`config.mk`:
```
export PLATFORM = asap7
export DESIGN_NAME = shift_add_multiplier
export DESIGN_NICKNAME = d
export VERILOG_FILES = /design/src/rtl/shift_add_multiplier_pkg.sv /design/src/rtl/shift_add_step.sv /design/src/rtl/shift_add_multiplier.sv
export SDC_FILE = /design/constraint.sdc
export NUM_CORES = 1
export LEC_CHECK = 0
export BUFFER_PORTS_ARGS = -buffer_cell BUFx2_ASAP7_75t_R
export CAP_MARGIN = 0
export CORE_UTILIZATION = 57
export CORNER = BC
export CTS_BUF_LIST = BUFx4_ASAP7_75t_R
export DETAILED_ROUTE_END_ITERATION = 16
export GPL_TIMING_DRIVEN = 0
export PLACE_DENSITY = 0.82
export SYNTH_ARGS = -nofsm -noshare
export SYNTH_HDL_FRONTEND = slang
export SYNTH_HIERARCHICAL = 1
export SYNTH_MINIMUM_KEEP_SIZE = 0
export SYNTH_SLANG_ARGS = --single-unit
```
`constraint.sdc`:
```
# times in ps, capacitances in fF
create_clock -name clk -period 520 [get_ports clk]
set_input_delay 78 -clock clk [delete_from_list [all_inputs] [get_ports clk]]
set_output_delay 78 -clock clk [all_outputs]
set_load 2 [all_outputs]
```
`src/rtl/shift_add_multiplier_pkg.sv`:
```
// Shared definitions for the shift-and-add multiplier.
//   state_t   : FSM encoding (IDLE=0, RUN=1, DONE=2; the unused code 3 falls back to IDLE)
//   cnt_width : width of the step counter, wide enough to hold WIDTH-1 without wrapping
package shift_add_multiplier_pkg;

    typedef enum logic [1:0] {
        ST_IDLE = 2'd0,
        ST_RUN  = 2'd1,
        ST_DONE = 2'd2
    } state_t;

    function automatic int cnt_width(input int width);
        return $clog2(width) + 1;
    endfunction

endpackage

```
`src/rtl/shift_add_step.sv`:
```
// Single combinational shift-and-add step, shared with the planned radix-4 variant.
//   acc, mcand  : 2*WIDTH-bit partial product and shifted multiplicand
//   mplier      : WIDTH-bit remaining multiplier; its LSB selects the add
//   *_next      : values after one step (conditional add, mcand << 1, mplier >> 1)
module shift_add_step #(
    parameter int WIDTH = 32
) (
    input  logic [2*WIDTH-1:0] acc,
    input  logic [2*WIDTH-1:0] mcand,
    input  logic [WIDTH-1:0]   mplier,
    output logic [2*WIDTH-1:0] acc_next,
    output logic [2*WIDTH-1:0] mcand_next,
    output logic [WIDTH-1:0]   mplier_next
);

    // The product of two WIDTH-bit operands always fits in 2*WIDTH bits,
    // so the accumulate can never carry out.
    assign acc_next    = mplier[0] ? (acc + mcand) : acc;
    assign mcand_next  = mcand << 1;
    assign mplier_next = mplier >> 1;

endmodule

```
`src/rtl/shift_add_multiplier.sv`:
```
// Iterative unsigned shift-and-add multiplier with valid/ready on both sides.
// Fixed latency of WIDTH cycles from accept to outValid, regardless of operands.
//   clk, reset          : clock, asynchronous active-high reset
//   inValid/inReady     : input handshake (inReady high only in IDLE)
//   inputSignal, factor : WIDTH-bit unsigned operands (factor used only if USE_PORT_FACTOR=1)
//   outValid/outReady   : output handshake (outValid high only in DONE)
//   result, overflow    : exact 2*WIDTH-bit product and "upper half non-zero" flag
module shift_add_multiplier
    import shift_add_multiplier_pkg::*;
#(
    parameter int WIDTH           = 32,
    parameter int DEFAULT_FACTOR  = 10,
    parameter bit USE_PORT_FACTOR = 1'b0
) (
    input  logic               clk,
    input  logic               reset,
    input  logic               inValid,
    output logic               inReady,
    input  logic [WIDTH-1:0]   inputSignal,
    input  logic [WIDTH-1:0]   factor,
    output logic               outValid,
    input  logic               outReady,
    output logic [2*WIDTH-1:0] result,
    output logic               overflow
);

    localparam int               PW         = 2 * WIDTH;
    localparam int               CW         = cnt_width(WIDTH);
    localparam logic [WIDTH-1:0] DEF_FACTOR = WIDTH'(DEFAULT_FACTOR);
    localparam logic [CW-1:0]    LAST_CNT   = CW'(WIDTH - 1);

    state_t            state_reg;
    state_t            state_next;
    logic [PW-1:0]     acc_reg;
    logic [PW-1:0]     mcand_reg;
    logic [WIDTH-1:0]  mplier_reg;
    logic [CW-1:0]     cnt_reg;
    logic [PW-1:0]     result_reg;
    logic              overflow_reg;

    logic [PW-1:0]     acc_step;
    logic [PW-1:0]     mcand_step;
    logic [WIDTH-1:0]  mplier_step;
    logic [WIDTH-1:0]  factor_sel;

    // Multiplier source is fixed at elaboration time.
    generate
        if (USE_PORT_FACTOR) begin : g_port_factor
            assign factor_sel = factor;
        end else begin : g_default_factor
            logic unused_factor;
            assign unused_factor = ^factor;
            assign factor_sel    = DEF_FACTOR;
        end
    endgenerate

    shift_add_step #(
        .WIDTH (WIDTH)
    ) u_step (
        .acc         (acc_reg),
        .mcand       (mcand_reg),
        .mplier      (mplier_reg),
        .acc_next    (acc_step),
        .mcand_next  (mcand_step),
        .mplier_next (mplier_step)
    );

    // ---------------- FSM ----------------
    always_ff @(posedge clk or posedge reset) begin
        if (reset) begin
            state_reg <= ST_IDLE;
        end else begin
            state_reg <= state_next;
        end
    end

    always_comb begin
        state_next = state_reg;
        inReady    = 1'b0;
        outValid   = 1'b0;
        case (state_reg)
            ST_IDLE: begin
                inReady = 1'b1;
                if (inValid) begin
                    state_next = ST_RUN;
                end
            end
            ST_RUN: begin
                // No early exit: every operation takes exactly WIDTH steps.
                if (cnt_reg == LAST_CNT) begin
                    state_next = ST_DONE;
                end
            end
            ST_DONE: begin
                outValid = 1'b1;
                if (outReady) begin
                    state_next = ST_IDLE;
                end
            end
            default: begin
                state_next = ST_IDLE;
            end
        endcase
    end

    // ---------------- Datapath ----------------
    always_ff @(posedge clk or posedge reset) begin
        if (reset) begin
            acc_reg      <= '0;
            mcand_reg    <= '0;
            mplier_reg   <= '0;
            cnt_reg      <= '0;
            result_reg   <= '0;
            overflow_reg <= 1'b0;
        end else begin
            case (state_reg)
                ST_IDLE: begin
                    if (inValid) begin
                        acc_reg    <= '0;
                        mcand_reg  <= {{WIDTH{1'b0}}, inputSignal};
                        mplier_reg <= factor_sel;
                        cnt_reg    <= '0;
                    end
                end
                ST_RUN: begin
                    acc_reg    <= acc_step;
                    mcand_reg  <= mcand_step;
                    mplier_reg <= mplier_step;
                    cnt_reg    <= cnt_reg + CW'(1);
                    // The final step's add is folded straight into the result.
                    if (cnt_reg == LAST_CNT) begin
                        result_reg   <= acc_step;
                        overflow_reg <= |acc_step[PW-1:WIDTH];
                    end
                end
                default: begin
                    // DONE holds result/overflow until the consumer takes them.
                end
            endcase
        end
    end

    assign result   = result_reg;
    assign overflow = overflow_reg;

endmodule

```
==> results.cfg, run 1 <==
[status]
outcome = finished clean

[detailed_routing]
total_length_of_routed_wires_mm = 5.984
drt_drc_violations_left = 0
route.detailed.wl_per_inst_um = 2.327
postRouteAntennaNets = 0
detailroute.via_count = 20188
drt_first_pass_iters = 5
drt_iter0_drc = 570
avgViaCountPerCell = 7.852

[global_route]
largest_net_degree_at_the_start_of_global_routing = 84
grt.total_usage_pct = 12.78
number_of_global_route_vias_before_repair = 18162
aggregate_global_routing_overflow = 0
grt_first_pass_wirelength_mm = 9.275

[worst_setup_path]
cpMaxStageDelayCell = DFFASRHQNx1_ASAP7_75t_R
startpoint_type = flop
critPathCaptureType = flop
path_cells = INVx1, XOR2x2, AND4x2, AND2x4, AND2x4, AND3x1, AOI211x1, AND3x1, OR5x1, AO221x2, OR4x1, OR5x1, OR4x1, OA21x2
worst-path-stages = 14
family_with_the_most_delay_on_the_worst_path = simple AND/OR/NAND/NOR gates
arrival_ps = 508
critPathRequiredTime_ps = 586
crit_path_max_fanout = 7
critical_path.max_stage_delay_ps = 45
worst-path-buf-inv = 1
worst-setup-path-type = reg -> reg
ff2ff_path_depth = 14

[final_layout]
final_util_pct = 64.60
mostFrequentLayoutCell = BUFx2_ASAP7_75t_R
area.growth.synth_to_final_pct = 11.26
nets = 2463
layout-drive-gt1-share_pct = 38.63
antenna_cells = 0
stdcell_count = 2571
final_cell_mix = BUFx2_ASAP7_75t_R (276), INVx1_ASAP7_75t_R (260), DFFASRHQNx1_ASAP7_75t_R (233), TIEHIx1_ASAP7_75t_R (233), NAND2x1_ASAP7_75t_R (172)
filler_cell_count = 2358

[clock_tree]
cts_buffers = 41
max-clock-path-buffers = 3
htree_levels = 2
clk-insertion-delay-late_ps = 75
cts_setup_buffers = 0
postCtsHoldBufs = 0
cts_resizes = 0
clkSinkCount = 233
cts.reportedPaths.clkPinSlew_ps = 13
clock_tree_from_tritoncts = done
root_buffer = BUFx4_ASAP7_75t_R

[die]
core.rowCount = 78
die_area_um2 = 547.1
floorplan.io_pins = 135
initial_core_util_pct = 58.06
placeableCoreArea_um2 = 449.2
die_width_um = 23.39
dieHeight_um = 23.39

[synth]
synth.area.top_cells = DFFASRHQNx1_ASAP7_75t_R (34%), AO32x1_ASAP7_75t_R (6.2%), NAND2x1_ASAP7_75t_R (5.8%)
synth.ff_latch_count = 233
yosysSeqAreaShare_pct = 33.86
yosysTopAreaCell = DFFASRHQNx1_ASAP7_75t_R
synth_top_area_share_pct = 33.86
avgSynthCellArea_um2 = 0.1296
yosys_warnings = 33
ys.flop_type = DFFASRHQNx1_ASAP7_75t_R
netlist_area_pre_place_um2 = 260.8
asr_flop_ratio_synth_pct = 100.0
netlist-cell-type-count = 53
synthesis.instances = 2013

[timing]
period_needed_ps = 441.2
final-setup-viol-count = 0
slew-limit-headroom_pct = 19.91
max_slew.worst_pin.slew_ps = 256.3
timing_max_transition_violations_final = 0
setup_total_negative_slack_ps = 0
fmaxAchievable_ghz = 2.267
min_period_over_period_pct = 84.84
final_hold_vios = 0
fin_worst_skew_ps = 6.530
setup_repair_after_global_routing_missed_its_margin = no

[run]
timing.max_cap.violations = 0

[hold_path]
min-delay-path-class = in -> reg
worstHoldPathCells = 3

[placement]
placement.io_buffers = 102
gp_routability_congestion = 0.6265
hpwlAfterDp_mm = 4.630
placedCellCount = 2507

[power]
ir_worst_vdd_mv = 7.350
totalPowerFinal_w = 0.006598
power.static_leakage_nw = 161.9
power_dens_cells_nw_per_um2 = 22740
==> per-layer routing <==
metal | vias to the layer above | track usage, % | wire length [um]
M7 | - | 0 | 0
M2 | 11029 | 29.86 | 2056
M4 | 191 | 3.012 | 736
M1 | 7384 | - | -
M6 | 0 | 0 | 0
M5 | 0 | 2.831 | 179
M3 | 1584 | 26.64 | 3012
==> synth_stat cells, drive strengths merged (2+ instances only) <==
master,number
AOI21,23
BUF,210
AND2,136
MAJ,47
AO22,3
AO21,168
AO221,34
AOI221,7
DFFASRHQN,233
AO211,2
OR5,5
OA211,26
XOR2,89
OR4,13
XNOR2,69
NOR2,13
OR2,36
NAND2,172
INV,261
AO31,12
AND5,2
NOR3,3
OAI21,12
AO32,138
AND4,43
AOI211,10
OA22,3
NAND3,3
OA21,124
AND3,86
OR3,22
==> per-stage QoR <==
step | area [um2] | setup slack, ps | hold WS, ps
2_1_floorplan | 271.0 | 131.9 | 37.01
3_3_place_gp | 283.0 | 96.30 | 38.25
3_5_place_dp | 284.0 | 94.60 | 39.25
4_1_cts | 290.2 | 87.46 | 17.17
5_1_grt | 290.2 | 72.82 | 15.83
6_report | 290.2 | 78.83 | 20.20
==> worst paths after layout <==
check / start / to / slack (ps)
worst max register to register: mcand_reg[14] / overflow / 79
worst min-delay path: outReady / state_reg[1] / 20
worst min register to register: cnt_reg[5] / cnt_reg[5] / 40
worst max-delay path: mcand_reg[14] / overflow / 79
max in group asynchronous: reset / mcand_reg[57] / 355
min in group asynchronous: reset / result[27] / 25
==> worst register-to-register path, stage by stage (launching register included) <==
cell and delay, ps:
DFFASRHQNx1_ASAP7_75t_R 45, INVx1_ASAP7_75t_R 27, XOR2x2_ASAP7_75t_R 41, AND4x2_ASAP7_75t_R 33, AND2x4_ASAP7_75t_R 19, AND2x4_ASAP7_75t_R 15, AND3x1_ASAP7_75t_R 19, AOI211x1_ASAP7_75t_R 39
AND3x1_ASAP7_75t_R 26, OR5x1_ASAP7_75t_R 32, AO221x2_ASAP7_75t_R 31, OR4x1_ASAP7_75t_R 27, OR5x1_ASAP7_75t_R 35, OR4x1_ASAP7_75t_R 27, OA21x2_ASAP7_75t_R 17
==> layout make-up <==
type | instances | area [um2] | area share (%)
inverter | 261 | 11.47 | 3.954
clock inverter | 9 | 0.5686 | 0.1959
sequential | 233 | 88.33 | 30.44
tie | 235 | 10.28 | 3.542
timing repair buffer | 105 | 8.398 | 2.894
buffer | 210 | 16.78 | 5.783
multi-input combinational | 1307 | 144.2 | 49.69
tap | 156 | 4.549 | 1.568
clock buffer | 55 | 5.613 | 1.934
==> cell families after synthesis <==
| kind of cell | after synthesis | synth area share [%] |
|---|---|---|
| adder cells (fa/ha/maj) | 48 | 2.443 |
| other | 2 | 0.03354 |
| AND/OR/NAND/NOR | 534 | 18.66 |
| flip-flops | 233 | 33.86 |
| AO/OA/AOI/OAI | 567 | 24.44 |
| XOR/XNOR | 158 | 9.749 |
| buffers and inverters | 471 | 10.81 |
==> power by group <==
part,leakage [nW],internal (W),switching (W)
combinational,131,0.00245,0.00231
sequential,26.7,0.00117,0.000170
clock,4.53,0.000255,0.000252
total,162,0.00387,0.00273
No activity file was read; power rests on OpenSTA's default activity.
==> run 2, diff against run 1 <==
--- a/config.mk
+++ b/config.mk
@@ -5,6 +5,7 @@
 export SDC_FILE = /design/constraint.sdc
 export NUM_CORES = 1
 export LEC_CHECK = 0
+export ABC_AREA = 1
 export BUFFER_PORTS_ARGS = -buffer_cell BUFx2_ASAP7_75t_R
 export CAP_MARGIN = 0
 export CORE_UTILIZATION = 57
==> constraint.sdc (replaced) <==
# times in ps, capacitances in fF
create_clock -name clk -period 395 [get_ports clk]
set_input_delay 59.25 -clock clk [delete_from_list [all_inputs] [get_ports clk]]
set_output_delay 59.25 -clock clk [all_outputs]
set_load 2 [all_outputs]
==> run 2 against run 1 <==
- non-clock buffer count shrank 26
- largest cell class unchanged
- critical path depth grew 5
- sequential cell count unchanged
- routed wire length is 2.2% lower
- via count down 2.5%
- synthesized cell count grew 7.2%
- hold slack got worse by 11 ps
- cell area grew 4.0%
- cell count up 6.0%
- critical endpoint unchanged
- clock-buffer cell count up 3
- largest power group unchanged
- sequential power is 21% higher
- highest routed layer unchanged
==> results.cfg, run 2 <==
[timing]
final_hold_vios = 0
fin_worst_skew_ps = 5.449
slew-limit-headroom_pct = 28.06
fmaxAchievable_ghz = 2.801
setup_total_negative_slack_ps = 0
setup_repair_after_global_routing_missed_its_margin = no
max_slew.worst_pin.slew_ps = 230.2
period_needed_ps = 357.0
final-setup-viol-count = 0
layout_setup_ws_ps = 38.02
timing_max_transition_violations_final = 0
min_period_over_period_pct = 90.37

[clock_tree]
htree_levels = 2
cts_resizes = 0
cts.reportedPaths.clkPinSlew_ps = 14
max-clock-path-buffers = 3
clkSinkCount = 233
clk-insertion-delay-late_ps = 74
clock_tree_from_tritoncts = done
root_buffer = BUFx4_ASAP7_75t_R
cts_buffers = 42

[die]
floorplan.io_pins = 135
placeableCoreArea_um2 = 471.2
core.rowCount = 80
dieHeight_um = 23.85
die_width_um = 23.85
initial_core_util_pct = 57.73
die_area_um2 = 568.6

[detailed_routing]
total_length_of_routed_wires_mm = 5.851
drt_drc_violations_left = 0
postRouteAntennaNets = 0
drt_iter0_drc = 393
detailroute.via_count = 19678
m4RoutedLength_um = 589
route.detailed.wl_per_inst_um = 2.146
drt_first_pass_iters = 4
detail_route.wirelength.m2_mm = 2.044
wl_m3_mm = 3.009
avgViaCountPerCell = 7.219

[run]
timing.max_cap.violations = 0

[synth]
ys.flop_type = DFFASRHQNx1_ASAP7_75t_R
most_frequent_cell_after_synthesis = INVx1_ASAP7_75t_R
yosysSeqAreaShare_pct = 32.47
synth_commonest_cells = INVx1_ASAP7_75t_R (321), DFFASRHQNx1_ASAP7_75t_R (233), NAND2x1_ASAP7_75t_R (220)
avgSynthCellArea_um2 = 0.1261
netlist-cell-type-count = 36
synthesis.instances = 2157
synth_top_area_share_pct = 32.47
yosysTopAreaCell = DFFASRHQNx1_ASAP7_75t_R
synth.ff_latch_count = 233
yosys_warnings = 33
synth.area.top_cells = DFFASRHQNx1_ASAP7_75t_R (32%), OAI21x1_ASAP7_75t_R (8.5%), NAND2x1_ASAP7_75t_R (7.1%)
netlist_area_pre_place_um2 = 272.0
asr_flop_ratio_synth_pct = 100.0

[hold_path]
min-delay-path-class = in -> async

[power]
ir_worst_vdd_mv = 10.01
power.static_leakage_nw = 162.3
power_dens_cells_nw_per_um2 = 27810

[global_route]
grt_first_pass_wirelength_mm = 9.264
aggregate_global_routing_overflow = 0
number_of_global_route_vias_before_repair = 18239
grt.total_usage_pct = 12.55
largest_net_degree_at_the_start_of_global_routing = 82

[final_layout]
final_cell_mix = INVx1_ASAP7_75t_R (320), BUFx2_ASAP7_75t_R (259), DFFASRHQNx1_ASAP7_75t_R (233), TIEHIx1_ASAP7_75t_R (233), NAND2x1_ASAP7_75t_R (220)
mostFrequentLayoutCell = INVx1_ASAP7_75t_R
filler_cell_count = 2503
antenna_cells = 0
stdcell_count = 2726
layout-drive-gt1-share_pct = 27.40
nets = 2609
area.growth.synth_to_final_pct = 10.96

[status]
outcome = finished clean

[worst_setup_path]
worst-setup-path-type = reg -> reg
worstReg2RegStart = mcand_reg[0]
arrival_ps = 417
ff2ff_path_depth = 19
critPathRequiredTime_ps = 455
setup.reg_to_reg.worst_slack_ps = 38
timing.critical_path.to = overflow
crit_path_max_fanout = 4
critPathCaptureType = flop
worstSetupStartpoint = mcand_reg[0]
r2r-end = overflow
startpoint_type = flop

[placement]
hpwlAfterDp_mm = 4.768
placedCellCount = 2654
placement.io_buffers = 102
gp_routability_congestion = 0.6232
pre_cts_ws_ps = 44.42
[run 2: worst min path at each step]
stage,to,slack [ps],cells past startpoint
floorplan,result[10],37,1
global placement,result[46],38,1
detailed placement,result[63],38,1
CTS,result[42],6,2
global route,mcand_reg[0],6,3
finish,result[44],9,3
[run 2: worst max-delay path, stage by stage (launching register included)]
cell	delay, ps
DFFASRHQNx1_ASAP7_75t_R	40
INVx1_ASAP7_75t_R	14
NAND2x1_ASAP7_75t_R	16
INVx1_ASAP7_75t_R	11
FAx1_ASAP7_75t_R	24
INVx1_ASAP7_75t_R	18
NAND3x1_ASAP7_75t_R	20
NOR2x1_ASAP7_75t_R	18
OAI21x1_ASAP7_75t_R	16
AOI21x1_ASAP7_75t_R	17
OAI21x1_ASAP7_75t_R	27
OAI21x1_ASAP7_75t_R	16
XOR2x1_ASAP7_75t_R	21
AOI21x1_ASAP7_75t_R	18
NOR2x1_ASAP7_75t_R	12
NAND2x1_ASAP7_75t_R	11
NOR2x1_ASAP7_75t_R	10
NAND2x1_ASAP7_75t_R	12
OAI21x1_ASAP7_75t_R	8
NAND2x1_ASAP7_75t_R	9
[run 2: report_power, final]
part / switching, W / internal [W]
clock network: 0.000336 / 0.000356
logic: 0.00361 / 0.00247
registers: 0.000184 / 0.00144
total: 0.00413 / 0.00426
[run 2: final cells by class]
type                    instances  area [um2]  share of cell area [%]
clock inverters                12      0.7436                  0.2464
clock buffers                  58       5.919                   1.961
inverters                     347       15.73                   5.212
multi-input cells            1392       153.5                   50.84
repair buffers                106       8.223                   2.725
plain buffers                 183       14.48                   4.797
well taps                     160       4.666                   1.546
flip-flops and latches        233       88.33                   29.26
tie cells                     235       10.28                   3.406
[run 2: layer usage]
layer | global-route usage (%) | vias up | part of all wire (%)
M4 | 2.098 | 158 | 10
M1 | - | 7365 | -
M3 | 26.70 | 1244 | 51
M7 | 0 | - | 0
M5 | 3.191 | 0 | 3.6
M6 | 0 | 0 | 0
M2 | 29.20 | 10911 | 35
[run 2: logic make-up (layout without fill, tap and decap cells)]
logic type	after synthesis	count (layout)	share of synthesized area, %
other cells	2	235	0.03216
flops	233	233	32.47
fa+ha+maj	2	2	0.1233
compound gates	620	620	25.20
simple gates	646	646	23.63
buf+inv	530	706	11.08
xor+xnor	124	124	7.461
[run 2: per-stage QoR]
step	hold WS, ps	total power, W	instance area, um2	utilization, %
after detailed placement	38.16	0.007686	295.0	62.61
final	8.814	0.008395	301.8	64.05
after global routing	5.866	0.008685	301.8	64.05
after floorplan	36.90	0.006999	282.2	-
after CTS	6.083	0.008382	301.7	64.03
after global placement	38.07	0.007620	294.3	62.46
[run 2: timing repair]
action                                  CTS  global route
endpoints found under the hold margin     1             3
setup buffers                             0             0
hold buffers                              1             1
endpoints found under the setup margin    0             0
==> run 3, diff against run 2 <==
--- a/config.mk
+++ b/config.mk
@@ -14,6 +14,7 @@
 export DETAILED_ROUTE_END_ITERATION = 16
 export GPL_TIMING_DRIVEN = 0
 export PLACE_DENSITY = 0.82
+export RECOVER_POWER = 50
 export SYNTH_ARGS = -nofsm -noshare
 export SYNTH_HDL_FRONTEND = slang
 export SYNTH_HIERARCHICAL = 1
==> run 3 against run 2 <==
- the run now ends with max-capacitance violations, max-slew violations unresolved
- clock-buffer cell count did not move
- cell area shrank 0.17%
- fmax is essentially flat
- hold slack better by 3.2 ps
- combinational power about the same
- sequential power about the same
- critical path depth stayed put
- cell count is the same
- clock power about the same
==> results.cfg, run 3 (same netlist as run 2, synthesis figures left out) <==
[detailed_routing]
drt_first_pass_iters = 4
drt_iter0_drc = 351
drt_drc_violations_left = 0
total_length_of_routed_wires_mm = 5.859
route.detailed.wl_per_inst_um = 2.149
detail_route.wirelength.m2_mm = 2.040
m4RoutedLength_um = 592
postRouteAntennaNets = 0
wl_m3_mm = 3.019
avgViaCountPerCell = 7.234
detailroute.via_count = 19720

[final_layout]
sequential_cell_area_um2 = 88.33
mostFrequentLayoutCell = INVx1_ASAP7_75t_R
antenna_cells = 0
final_cell_mix = INVx1_ASAP7_75t_R (322), BUFx2_ASAP7_75t_R (263), DFFASRHQNx1_ASAP7_75t_R (233), TIEHIx1_ASAP7_75t_R (233), NAND2x1_ASAP7_75t_R (220)
layout-drive-gt1-share_pct = 27.28
filler_cell_count = 2508
multi_input_comb_area_um2 = 153.4
nets = 2609
fin_area_um2 = 301.3
area.growth.synth_to_final_pct = 10.77

[hold_path]
min_delay_worst_endpoint = mcand_reg[0]
worstHoldPathCells = 3
min-delay-start = inputSignal[0]
min-delay-path-class = in -> reg

[clock_tree]
cts_buffers = 42
clock_tree_from_tritoncts = done
cts_setup_buffers = 0
cts.reportedPaths.clkPinSlew_ps = 14
clk-insertion-delay-late_ps = 74
clkSinkCount = 233
root_buffer = BUFx4_ASAP7_75t_R
max-clock-path-buffers = 3
htree_levels = 2

[timing]
fmaxAchievable_ghz = 2.799
fin_worst_skew_ps = 5.462
period_needed_ps = 357.2
setup_repair_after_global_routing_missed_its_margin = no
min_period_over_period_pct = 90.43
final_hold_vios = 0
max_slew.worst_pin.slew_ps = 514.2
setup_total_negative_slack_ps = 0
slew-limit-headroom_pct = -60.69
final-setup-viol-count = 0
timing_max_transition_violations_final = 78

[die]
initial_core_util_pct = 57.73
core.rowCount = 80
placeableCoreArea_um2 = 471.2
die_width_um = 23.85
die_area_um2 = 568.6
dieHeight_um = 23.85
floorplan.io_pins = 135

[worst_setup_path]
crit_path_max_fanout = 4
startpoint_type = flop
family_with_the_most_delay_on_the_worst_path = simple AND/OR/NAND/NOR gates
arrival_ps = 417
path_cells = INVx1, NAND2x1, INVx1, FAx1, INVx1, NAND3x1, NOR2x1, OAI21x1, AOI21x1, OAI21x1, OAI21x1, XOR2x1, AOI21x1, NOR2x1, NAND2x1, NOR2x1, NAND2x1, OAI21x1, NAND2x1
setup.reg_to_reg.worst_slack_ps = 38
worst-setup-path-type = reg -> reg
cpMaxStageDelayCell = DFFASRHQNx1_ASAP7_75t_R
critPathCaptureType = flop
r2r-end = overflow
critical_path.max_stage_delay_ps = 40
ff2ff_path_depth = 19
worstSetupStartpoint = mcand_reg[0]
critPathRequiredTime_ps = 455
worstReg2RegStart = mcand_reg[0]
worst-path-buf-inv = 3

[global_route]
number_of_global_route_vias_before_repair = 18239
grt_first_pass_wirelength_mm = 9.264
aggregate_global_routing_overflow = 0
largest_net_degree_at_the_start_of_global_routing = 82
grt.total_usage_pct = 12.55

[placement]
placed_cell_areas_um2 = 295.0
hpwlAfterDp_mm = 4.768
placement.io_buffers = 102
gp_routability_congestion = 0.6232

[run]
timing.max_cap.violations = 1

[status]
failing_checks = max-capacitance violations, max-slew violations
outcome = complete, but fails checks

[power]
power_dens_cells_nw_per_um2 = 27850
ir_worst_vdd_mv = 9.987
power.static_leakage_nw = 161.6
run 3: cell types whose count changed in the layout (fill, tap and decap cells not counted):
cell,before,now
BUFx2_ASAP7_75t_R,259,263
INVx1_ASAP7_75t_R,320,322
INVx5_ASAP7_75t_R,1,0
BUFx3_ASAP7_75t_R,17,16
BUFx4f_ASAP7_75t_R,1,0
NOR2x1_ASAP7_75t_R,173,174
INVx2_ASAP7_75t_R,31,30
BUFx16f_ASAP7_75t_R,2,1
BUFx6f_ASAP7_75t_R,9,8
NOR2x2_ASAP7_75t_R,57,56
run 3: how the worst max path moves through the flow:
stage,endpoint,slack [ps],cells past startpoint
floorplan,overflow,84,19
global placement,mcand_reg[8],20,2
detailed placement,overflow,44,19
CTS,overflow,41,19
global route,overflow,25,19
finish,overflow,38,19
run 3: repair_timing:
action / in CTS / in global routing
gates resized for setup: 0 / 0
hold buffers: 1 / 1
endpoints found under the hold margin: 1 / 3
run 3: per-layer routing:
layer	vias up	GRT usage, %	share of wire [%]
M7	-	0	0
M2	10941	29.20	35
M1	7368	-	-
M3	1268	26.70	52
M4	143	2.098	10
M5	0	3.191	3.5
M6	0	0	0
run 3: stage by stage:
step | total power, W | cells | hold WS (ps) | util [%] | setup WS [ps]
after CTS | 0.008382 | 2725 | 6.083 | 64.03 | 40.72
after global routing | 0.008680 | 2726 | 5.866 | 63.94 | 25.02
after floorplan | 0.006999 | 2390 | 36.90 | - | 84.18
final | 0.008392 | 2726 | 12.05 | 63.94 | 37.78
after detailed placement | 0.007686 | 2654 | 38.16 | 62.61 | 44.42
after global placement | 0.007620 | 2652 | 38.07 | 62.46 | 20.15
run 3: worst min-delay path: cells and delay by family:
family / cells / cell delay [ps]
compound gates: 2 / 28
buf+inv: 1 / 11
run 3: cell type report:
type / instances / area share, %
Sequential cell: 233 / 29.31
Clock inverter: 12 / 0.2468
Inverter: 347 / 5.197
Multi-Input combinational cell: 1392 / 50.91
Timing Repair Buffer: 106 / 2.652
Buffer: 183 / 4.757
Clock buffer: 58 / 1.965
Tap cell: 160 / 1.548
Tie cell: 235 / 3.411
run 3: power breakdown:
group,leakage [nW],total (W),switching (W),internal (W)
Clock,4.85,0.000691,0.000335,0.000356
Combinational,131,0.00608,0.00361,0.00247
Sequential,26.0,0.00162,0.000182,0.00144
Total,162,0.00839,0.00413,0.00426
